`config.mk`:
```
export PLATFORM = asap7
export DESIGN_NAME = deck_dealer
export DESIGN_NICKNAME = d
export VERILOG_FILES = /design/src/rtl/deck_dealer.sv
export SDC_FILE = /design/constraint.sdc
export NUM_CORES = 2
export LEC_CHECK = 0
export ABC_AREA = 1
export BUFFER_PORTS_ARGS = -buffer_cell BUFx2_ASAP7_75t_R
export CORE_MARGIN = 2
export CORE_UTILIZATION = 55
export CORNER = TC
export DETAILED_ROUTE_END_ITERATION = 16
export PLACE_DENSITY = 0.7
export SKIP_CTS_REPAIR_TIMING = 1
export SLEW_MARGIN = 10
export SYNTH_ARGS = -nofsm -noshare
export SYNTH_HDL_FRONTEND = slang
export SYNTH_SLANG_ARGS = --single-unit
```
`constraint.sdc`:
```
# times in ps, capacitances in fF
create_clock -name clk -period 1130 [get_ports clk]
set_input_delay 56.5 -clock clk [delete_from_list [all_inputs] [get_ports clk]]
set_output_delay 56.5 -clock clk [all_outputs]
set_load 1 [all_outputs]
```
`src/rtl/deck_dealer.sv`:
```
// -----------------------------------------------------------------------------
// deck_dealer
//   Card source for the hand controller. A shuffle request rebuilds a 52-card
//   deck and shuffles it in place with Fisher-Yates, drawing swap indices from
//   a 16-bit Galois LFSR. Once shuffled, each deal request returns one card on
//   the following cycle.
//
// Ports
//   clk          in   system clock, rising edge
//   reset        in   asynchronous active-high reset, clears all state
//   shuffle_req  in   pulse: rebuild and shuffle (highest priority)
//   seed[15:0]   in   LFSR seed, sampled with shuffle_req (0 -> SEED_DEFAULT)
//   busy         out  high while the deck is being rebuilt/shuffled
//   ready        out  deck shuffled and at least one card left
//   deal_req     in   request one card
//   burn_req     in   (DECK_DEALER_BURN_EN only) discard the top card
//   deal_valid   out  pulse, deal_card is valid
//   deal_card    out  {suit[1:0], rank[3:0]}, rank 2..14
//   cards_left   out  undealt cards, 0..52
//   deal_err     out  pulse, illegal deal/burn request
//
// Configuration
//   DECK_DEALER_BURN_EN : adds the burn_req input.
// -----------------------------------------------------------------------------
module deck_dealer #(
    parameter logic [15:0] SEED_DEFAULT = 16'hACE1
) (
    input  logic        clk,
    input  logic        reset,
    input  logic        shuffle_req,
    input  logic [15:0] seed,
    output logic        busy,
    output logic        ready,
    input  logic        deal_req,
`ifdef DECK_DEALER_BURN_EN
    input  logic        burn_req,
`endif
    output logic        deal_valid,
    output logic [5:0]  deal_card,
    output logic [5:0]  cards_left,
    output logic        deal_err
);

    typedef enum logic [1:0] {
        ST_IDLE  = 2'd0,
        ST_LOAD  = 2'd1,
        ST_SHUF  = 2'd2,
        ST_READY = 2'd3
    } state_t;

    state_t      state_r;
    state_t      state_nxt_s;

    logic [5:0]  deck_r [0:51];
    logic [15:0] lfsr_r;
    logic [5:0]  i_r;
    logic [5:0]  ptr_r;
    logic [5:0]  cards_left_r;
    logic        busy_r;
    logic        ready_r;
    logic        deal_valid_r;
    logic [5:0]  deal_card_r;
    logic        deal_err_r;

    logic        burn_s;
    logic [5:0]  j_s;
    logic        accept_s;
    logic        take_deal_s;
    logic        take_burn_s;
    logic        err_s;
    logic [5:0]  consume_s;
    logic [5:0]  deal_idx_s;

    // One Galois step: shift right, fold taps in when the bit shifted out is 1.
    function automatic logic [15:0] lfsr_step(input logic [15:0] v);
        lfsr_step = {1'b0, v[15:1]} ^ (v[0] ? 16'hB400 : 16'h0000);
    endfunction

    // Card index 0..51 -> {suit, rank}; suit = k/13, rank = k%13 + 2.
    function automatic logic [5:0] card_of(input logic [5:0] k);
        logic [1:0] suit;
        logic [5:0] off;
        if (k < 6'd13) begin
            suit = 2'd0;
            off  = k;
        end else if (k < 6'd26) begin
            suit = 2'd1;
            off  = k - 6'd13;
        end else if (k < 6'd39) begin
            suit = 2'd2;
            off  = k - 6'd26;
        end else begin
            suit = 2'd3;
            off  = k - 6'd39;
        end
        card_of = {suit, off[3:0] + 4'd2};
    endfunction

`ifdef DECK_DEALER_BURN_EN
    assign burn_s = burn_req;
`else
    assign burn_s = 1'b0;
`endif

    assign j_s        = lfsr_r[5:0];
    assign accept_s   = (j_s <= i_r);
    assign consume_s  = {5'd0, take_deal_s} + {5'd0, take_burn_s};
    // A burn in the same cycle pushes the dealt card one slot further down.
    assign deal_idx_s = ptr_r + {5'd0, take_burn_s};

    assign busy       = busy_r;
    assign ready      = ready_r;
    assign deal_valid = deal_valid_r;
    assign deal_card  = deal_card_r;
    assign cards_left = cards_left_r;
    assign deal_err   = deal_err_r;

    // State register.
    always_ff @(posedge clk or posedge reset) begin
        if (reset) begin
            state_r <= ST_IDLE;
        end else begin
            state_r <= state_nxt_s;
        end
    end

    // Next state and request classification; shuffle_req silently wins over deals.
    always_comb begin
        state_nxt_s = state_r;
        take_deal_s = 1'b0;
        take_burn_s = 1'b0;
        err_s       = 1'b0;
        if (shuffle_req) begin
            state_nxt_s = ST_LOAD;
        end else begin
            case (state_r)
                ST_IDLE: begin
                    err_s = deal_req | burn_s;
                end
                ST_LOAD: begin
                    state_nxt_s = ST_SHUF;
                    err_s       = deal_req | burn_s;
                end
                ST_SHUF: begin
                    err_s = deal_req | burn_s;
                    if (accept_s && (i_r == 6'd1)) begin
                        state_nxt_s = ST_READY;
                    end else begin
                        state_nxt_s = ST_SHUF;
                    end
                end
                ST_READY: begin
                    if (cards_left_r == 6'd0) begin
                        err_s = deal_req | burn_s;
                    end else if (burn_s) begin
                        take_burn_s = 1'b1;
                        if (deal_req && (cards_left_r == 6'd1)) begin
                            err_s = 1'b1;
                        end else begin
                            take_deal_s = deal_req;
                        end
                    end else begin
                        take_deal_s = deal_req;
                    end
                end
                default: begin
                    state_nxt_s = ST_IDLE;
                end
            endcase
        end
    end

    // Deck storage: parallel rebuild in LOAD, one swap per accepted SHUF step.
    always_ff @(posedge clk or posedge reset) begin
        if (reset) begin
            for (int k = 0; k < 52; k++) begin
                deck_r[k] <= 6'd0;
            end
        end else if (!shuffle_req) begin
            if (state_r == ST_LOAD) begin
                for (int k = 0; k < 52; k++) begin
                    deck_r[k] <= 6'(k);
                end
            end else if ((state_r == ST_SHUF) && accept_s) begin
                deck_r[i_r] <= deck_r[j_s];
                deck_r[j_s] <= deck_r[i_r];
            end
        end
    end

    // Shuffle control, deal pointer, card counter and registered outputs.
    always_ff @(posedge clk or posedge reset) begin
        if (reset) begin
            lfsr_r       <= 16'd0;
            i_r          <= 6'd0;
            ptr_r        <= 6'd0;
            cards_left_r <= 6'd0;
            busy_r       <= 1'b0;
            ready_r      <= 1'b0;
            deal_valid_r <= 1'b0;
            deal_card_r  <= 6'd0;
            deal_err_r   <= 1'b0;
        end else begin
            deal_valid_r <= take_deal_s;
            deal_err_r   <= err_s;
            if (take_deal_s) begin
                deal_card_r <= card_of(deck_r[deal_idx_s]);
            end
            if (shuffle_req) begin
                // Seed is latched here so LOAD only has to rebuild the deck.
                lfsr_r       <= (seed == 16'd0) ? SEED_DEFAULT : seed;
                busy_r       <= 1'b1;
                ready_r      <= 1'b0;
                cards_left_r <= 6'd0;
                ptr_r        <= 6'd0;
            end else begin
                case (state_r)
                    ST_LOAD: begin
                        i_r <= 6'd51;
                    end
                    ST_SHUF: begin
                        lfsr_r <= lfsr_step(lfsr_r);
                        if (accept_s && (i_r == 6'd1)) begin
                            busy_r       <= 1'b0;
                            ready_r      <= 1'b1;
                            cards_left_r <= 6'd52;
                            ptr_r        <= 6'd0;
                        end else if (accept_s) begin
                            i_r <= i_r - 6'd1;
                        end
                    end
                    ST_READY: begin
                        if (consume_s != 6'd0) begin
                            ptr_r        <= ptr_r + consume_s;
                            cards_left_r <= cards_left_r - consume_s;
                            ready_r      <= (cards_left_r != consume_s);
                        end
                    end
                    default: begin
                    end
                endcase
            end
        end
    end

endmodule

```
After elaboration in Yosys (flattened, before gate mapping)
Index checks and enable logic that the tools add are counted.
{"block": "word_totals", "ram_bits": 0, "word_cells": 165, "register_bits": 358, "memories": 0, "latch_bits": 0, "romBits": 0}
{"block": "op_classes", "n_reduce_logical": 18, "multipliers": 0, "n_bitwise": 5, "addsub": 7, "shifts": 0, "magnitude_cmp": 9, "eq_ne": 9, "n_div": 0, "mux": 55}
{"cell": "$bwmux W312", "n": 2}
{"cell": "$mux W312", "n": 2}
{"cell": "$bmux W6 S6", "n": 3}
{"cell": "$mux W6", "n": 16}
{"cell": "$demux W6 S6", "n": 2}
{"cell": "$mux W16", "n": 4}
{"cell": "$pmux W6 S2", "n": 3}
{"cell": "$ge A7 B7 Y1 const B", "n": 3}
{"cell": "$not A6 Y7", "n": 3}
{"cell": "$logic_not A16 Y1", "n": 1}
{"cell": "$mux W4", "n": 4}
{"cell": "$xor A15 B16 Y16", "n": 1}
{"cell": "$lt A7 B1 Y1 const B", "n": 2}
{"cell": "$mux W1", "n": 13}
{"cell": "$reduce_bool A2 Y1", "n": 4}
{"cell": "$sub A4 B4 Y4 const B", "n": 2}
{"cell": "$add A6 B1 Y6", "n": 1}
{"cell": "$eq A6 B1 Y1 const B", "n": 1}
{"cell": "$le A6 B6 Y1", "n": 1}
{"cell": "$logic_not A6 Y1", "n": 1}
{"cell": "$lt A6 B4 Y1 const B", "n": 1}
{"cell": "$lt A6 B5 Y1 const B", "n": 1}
{"cell": "$lt A6 B6 Y1 const B", "n": 1}
{"cell": "$mux W2", "n": 3}
{"cell": "other kinds (20)", "n": 28}

Longest topological paths before layout
{"block": "logic_depth", "depth_word": 10, "ltp_mapped": 21, "mapped_depth_nobuf": 18}

Least setup slack after synthesis
No wires, ideal clock.
{"block": "synth_path", "path_type": "reg-to-reg", "startpoint": "reg lfsr_r[2]", "endpoint": "reg deck_r[311] in the netlist's numbering", "arrival_ps": 423.5, "path_slack_ps": 678.5, "path_stages_with_launch": 12, "setup_time_ps": 28.0, "cell_sequence": "DFFASRHQNx1 INVx1 AND3x1 BUFx2 BUFx2 AOI221x1 OA211x2 OA21x2 AOI211x1 BUFx2 AOI21x1 OAI21x1"}
{"block": "synth_via", "elab_chain_len": 8}
{"element": "start, declared", "line": "55", "rtl": "logic [15:0] lfsr_r;"}
{"element": "start signal, assigned", "line": "211", "rtl": "lfsr_r <= (seed == 16'd0) ? SEED_DEFAULT : seed;"}
{"element": "start signal, assigned", "line": "222", "rtl": "lfsr_r <= lfsr_step(lfsr_r);"}
{"element": "$not A6 Y7 (implied by the code)", "line": "185, 186"}
{"element": "$ge A7 B7 Y1 (implied by the code), or another cell as far along", "line": "186", "rtl": "deck_r[j_s] <= deck_r[i_r];"}
{"element": "$logic_and A1 B1 Y1 (implied by the code) / $mux W6 (equally long branches)", "line": "186, 185"}
{"element": "$mux W6 (on tied branches)", "line": "186, 185"}
{"element": "$demux W6 S6 / $bwmux W312 (equally long branches)", "line": "186, 185"}
{"element": "$bwmux W312", "line": "186"}
{"element": "$mux W312", "line": "184", "rtl": "end else if ((state_r == ST_SHUF) && accept_s) begin"}
{"element": "$mux W312", "line": "180", "rtl": "if (state_r == ST_LOAD) begin"}
{"element": "end signal, assigned by index", "line": "182", "rtl": "deck_r[k] <= 6'(k);"}
{"element": "end signal, assigned by index", "line": "185", "rtl": "deck_r[i_r] <= deck_r[j_s];"}
{"element": "end signal, assigned by index", "line": "186"}
{"element": "end, declared", "line": "54", "rtl": "logic [5:0] deck_r [0:51];"}
Several ways; a longest one is shown, not always the timed one. The select of a mux whose other input is x is not followed.
A chain may end at the register's enable or synchronous reset.

Worst setup path after layout
{"block": "layout_path", "startpoint": "reg i_r[1]", "endpoint": "reg deck_r[222] in the netlist's numbering"}
{"block": "layout_via", "elab_chain_len": 9}
{"element": "start, declared", "line": "56", "rtl": "logic [5:0] i_r;"}
{"element": "start signal, assigned", "line": "229", "rtl": "i_r <= i_r - 6'd1;"}
{"element": "$not A6 Y7 (implied by the code)", "line": "185, 186"}
{"element": "$ge A7 B7 Y1 (implied by the code) / $lt A7 B1 Y1 (equally long branches)", "line": "185"}
{"element": "$logic_and A1 B1 Y1 (implied by the code)", "line": "185"}
{"element": "$mux W6 (implied by the code)", "line": "185"}
{"element": "$demux W6 S6", "line": "185"}
{"element": "$bwmux W312", "line": "185"}
{"element": "$bwmux W312", "line": "186"}
{"element": "$mux W312", "line": "184"}
{"element": "$mux W312", "line": "180"}
Several ways; a longest one is shown, not always the timed one. The select of a mux whose other input is x is not followed.

==> results by stage <==
Outcome:
- The run finished, with violations left.
- The checks that failed: max-slew violations.

Power and ir drop:
- The design internal power is 0.715 mW.
- The net switching share of the total power is 0.493.
- Of the total power, the clock network draws 0.218.
- Power spread over the standard cell area amounts to 2810 mW/mm^2.
- Summed over all cells, the static leakage comes to 398 nW.
- The part of the total power dissipated in combinational logic is 0.489.
- The sequential share of power is 0.294.
- The maximum VDD drop is 0.00143 V.
- The power spent charging and discharging nets is 0.697 mW.

Clock tree:
- In this run the clock root is driven by a BUFx8_ASAP7_75t_R.
- The clock slew seen by the registers of the worst setup and hold paths is 18 ps.
- For the worst-skew pair, the clock arrives at the later sink with an insertion delay of 105 ps.
- The number of buffers added by the clock tree synthesis step is 23.
- Clock tree synthesis found a total of 358 sinks.
- The H-tree level count is 1.
- No sink is reached through more buffers than the 3 on the longest clock path.
- The clock tree from TritonCTS is done.

Critical path:
- The critical path capture point type is a flip-flop.
- The slowest stage of the critical path belongs to the cell INVx2_ASAP7_75t_R.
- The top cell family by delay on the critical path is buffers and inverters.
- The signal on the critical path passes through NOR2x2, BUFx3, AOI22x1, OA211x2, OR3x1, AND4x1, AND2x2, INVx2, BUFx3, AOI22x1, OAI21x1.
- The required time of the critical path is 1202 ps.
- Together, buffers and inverters on the worst path number 3.
- The critical path is of the flip-flop to flip-flop type.
- The endpoint identified for the worst register-to-register timing path is deck_r[222].
- The slack of the worst reg-to-reg path is 371 ps.
- The critical path's largest stage delay is 102 ps.
- The data arrival at the endpoint of the critical path is 831 ps.
- In this run the critical register-to-register path is launched from i_r[1].
- The worst-path maximum fanout is 45.
- The number of cells on the worst reg-to-reg path is 11.
- The element type at the critical path start is a flip-flop.

Timing:
- The final count of pins violating max slew is 23.
- The worst hold slack is 2.29 ps.
- The share of the clock period used by the worst path after layout is 0.672.
- After layout, the worst setup slack is 371 ps.
- The number of hold-slack violations in the final timing report came to 0.
- The post-route clock skew is 13.5 ps.
- Derived from the worst setup path, the maximum achievable clock frequency is 1320 MHz.
- The minimum clock period is 759 ps.
- The worst slew margin relative to its limit is -0.0766.
- The final-layout setup total negative slack is 0 ps.
- Setup repair after global routing left no endpoint under its margin.
- Setup violations remaining at the end of the flow were counted as 0.
- For the pin with the worst max-slew slack, the measured transition is 345 ps.

GRT:
- The via count of the first global-routing pass came to 34147.
- The wire length of the first global-routing pass is 22800 microns.
- Entering global routing, the biggest net connects 87 pins.
- The overall track demand over capacity in global routing is 0.168.
- The global route total overflow is 0.

Place:
- In this run, placement finished with an instance count of 4491.
- In this run the tool buffered the top-level ports with 35 buffer cells.
- In this run the cell area measured after placement is 492 sq um.
- Routability-driven placement finished with a final weighted congestion of 0.669.
- Summed over all nets, the half-perimeter wirelength after detailed placement is 10800 microns.
- The pre-CTS setup slack is 413 ps.

Routing:
- The total routed wirelength is 16300 microns.
- The count of nets left with antenna violations once routing finished came out at 0.
- Routed signal wires occupy layers up through M7.
- Detailed routing placed a total of 3000 microns of wire on M4.
- In the routed design, unresolved DRC markers number 0.
- The routed layout has 41147 vias.
- The routed length per placed instance is 3.58 microns.
- After detailed routing, the number of vias per cell comes to 9.04.
- The M2 wire length is 5000 microns.
- In this run, the number of DRC markers left after iteration 0 of detailed routing was 1084.
- The iteration count of the initial detailed-routing pass is 5.
- The M3 routed wirelength is 7560 microns.

Logic synthesis:
- The cell count after synthesis came out at 4036.
- Among all flip-flop cells after synthesis, the most frequent one is DFFASRHQNx1_ASAP7_75t_R.
- The dominant combinational cell family by area after synthesis is compound AO/OA/AOI/OAI gates.
- The count of yosys warnings during synthesis is 1.
- The parity-gate share of the synthesized area counting xor and xnor cells is 0.00467.
- The total of flip-flops plus latches after synthesis is 358.
- For this run, the register share of the synthesized area comes to 0.282.
- The area fraction in compound gates after synthesis is 0.361.
- Of the total synthesized cell area, the portion taken by full adders, half adders and majority gates is 0.
- In this run the cell area of the synthesized design comes to 481 sq um.
- The distinct cell type count after synthesis is 43.
- The share of flip-flops with an asynchronous set or reset is 1.00.
- In this run the mean area of a mapped cell was 0.119 sq um.
- Of the total synthesized cell area, the portion taken by AND, OR, NAND and NOR gates is 0.253.

Floorplan:
- From bottom edge to top edge, the die measures 33.6 microns.
- The floorplan die area is 0.00113 sq mm.
- 36 I/O pins were placed.
- The floorplan has 108 rows.
- The floorplan step defined a core boundary enclosing 860 sq um.
- The die is 33.6 microns wide.
- The initial utilization of the core area, before any placement, comes to 0.560.

Final layout:
- The layout-stage area growth over the synthesis result is 4.53%.
- Leaving out fill and tap cells, the most frequent cells in the layout are INVx1_ASAP7_75t_R, NAND2x1_ASAP7_75t_R, AOI21x1_ASAP7_75t_R, DFFASRHQNx1_ASAP7_75t_R, TIEHIx1_ASAP7_75t_R.
- After the last flow step, the layout net total stands at 4286.
- The proportion of layout cells with a drive suffix above 1 is 0.148.
- Excluding fillers, the count of instances in the completed layout stands at 4551.
- The summed area of non-filler cells in the final layout is 503 sq um.
- The most frequent standard cell in the layout excluding fill and tap cells is INVx1_ASAP7_75t_R.
- The number of antenna cells inserted is 0.

Flow run:
- Across the run, the number of max-cap violations was 0.

Worst hold path:
- The startpoint identified for the worst hold timing path is seed[15].
- The worst hold path passes through 3 cells.
- The worst hold path terminates at lfsr_r[15].
- The path category of the worst min-delay check is input port to flip-flop.
==> power groups by stage <==
stage | Combinational, mW | Sequential (mW) | Clock, mW
detailed placement | 0.667 | 0.419 | 0
global placement | 0.664 | 0.419 | 0
CTS | 0.668 | 0.413 | 0.306
global route | 0.701 | 0.416 | 0.317
finish | 0.690 | 0.415 | 0.308
floorplan | 0.549 | 0.408 | 0
==> cell type report <==
cell class,count,area (sq um)
Tap cell,271,7.90
Fill cell,4867,357
Timing Repair Buffer,114,10.1
Sequential cell,358,136
Clock inverter,9,1.31
Clock buffer,30,8.12
Tie cell,358,15.7
Inverter,598,26.5
Multi-Input combinational cell,2813,298
==> cells in the mapped netlist, types with 15 or more instances <==
cell type	count	area, sq um
INVx1_ASAP7_75t_R	587	25.7
NAND2x1_ASAP7_75t_R	533	46.6
AOI21x1_ASAP7_75t_R	414	48.3
DFFASRHQNx1_ASAP7_75t_R	358	136
NOR2x1_ASAP7_75t_R	293	25.6
OAI21x1_ASAP7_75t_R	247	28.8
AND2x2_ASAP7_75t_R	243	21.3
BUFx2_ASAP7_75t_R	210	15.3
AO21x1_ASAP7_75t_R	182	15.9
AO22x1_ASAP7_75t_R	166	21.8
OA21x2_ASAP7_75t_R	157	16.0
AND3x1_ASAP7_75t_R	108	9.45
AOI22x1_ASAP7_75t_R	107	15.6
AO221x1_ASAP7_75t_R	72	10.5
OR3x1_ASAP7_75t_R	53	4.64
BUFx3_ASAP7_75t_R	42	3.67
OA211x2_ASAP7_75t_R	34	3.97
OAI22x1_ASAP7_75t_R	34	4.96
OR4x1_ASAP7_75t_R	27	2.76
AOI211x1_ASAP7_75t_R	24	4.20
NAND3x1_ASAP7_75t_R	22	3.53
AND4x1_ASAP7_75t_R	20	2.04
NOR3x1_ASAP7_75t_R	15	2.41
==> per-stage QoR <==
| stage | util | power [mW] |
|---|---|---|
| 6_report | 0.585 | 1.41 |
| 5_1_grt | 0.585 | 1.43 |
| 4_1_cts | 0.583 | 1.39 |
| 3_5_place_dp | 0.572 | 1.09 |
| 3_3_place_gp | 0.572 | 1.08 |
| 2_1_floorplan | - | 0.957 |
==> worst reg2reg max path, delay by kind of cell, from the launching register on <==
kind                   cells  stage delay, ps
buffers and inverters      3             289
AND/OR/NAND/NOR            4             204
AO/OA/AOI/OAI              4             147
flip-flops                 1              93
==> registers in the layout, summed over array words and instances, names as in the netlist <==
register	count
ptr_r	6
deal_valid	1
deck_r	312
cards_left	6
ready	1
deal_err	1
state_r	2
busy	1
lfsr_r	16
deal_card	6
i_r	6
==> cell families after synthesis <==
family                    count (synthesis)
and+or+nand+nor                        1342
AOI/OAI and AO/OA                      1457
xor gates and xnor gates                 14
buffers and inverters                   864
other                                     1
DFF                                     358
==> per-layer routing <==
metal  up-vias  global-route usage
M1       13694                   -
M2       22366               0.379
M3        4489               0.328
M4         547              0.0751
M5          42              0.0386
M6           9            0.000872
M7           -             0.00307
==> how the worst max path moves through the flow <==
stage          startpoint     endpoint  slack [ps]  cells past startpoint
5_1_grt            i_r[1]   deck_r[42]         371                     11
2_1_floorplan       reset         busy          79                      1
3_5_place_dp    lfsr_r[0]  deck_r[303]         413                     11
3_3_place_gp       i_r[1]   deck_r[66]         425                     11
6_report           i_r[1]  deck_r[222]         371                     11
4_1_cts         lfsr_r[0]  deck_r[129]         409                     11
(Power assumes the default switching activity.)
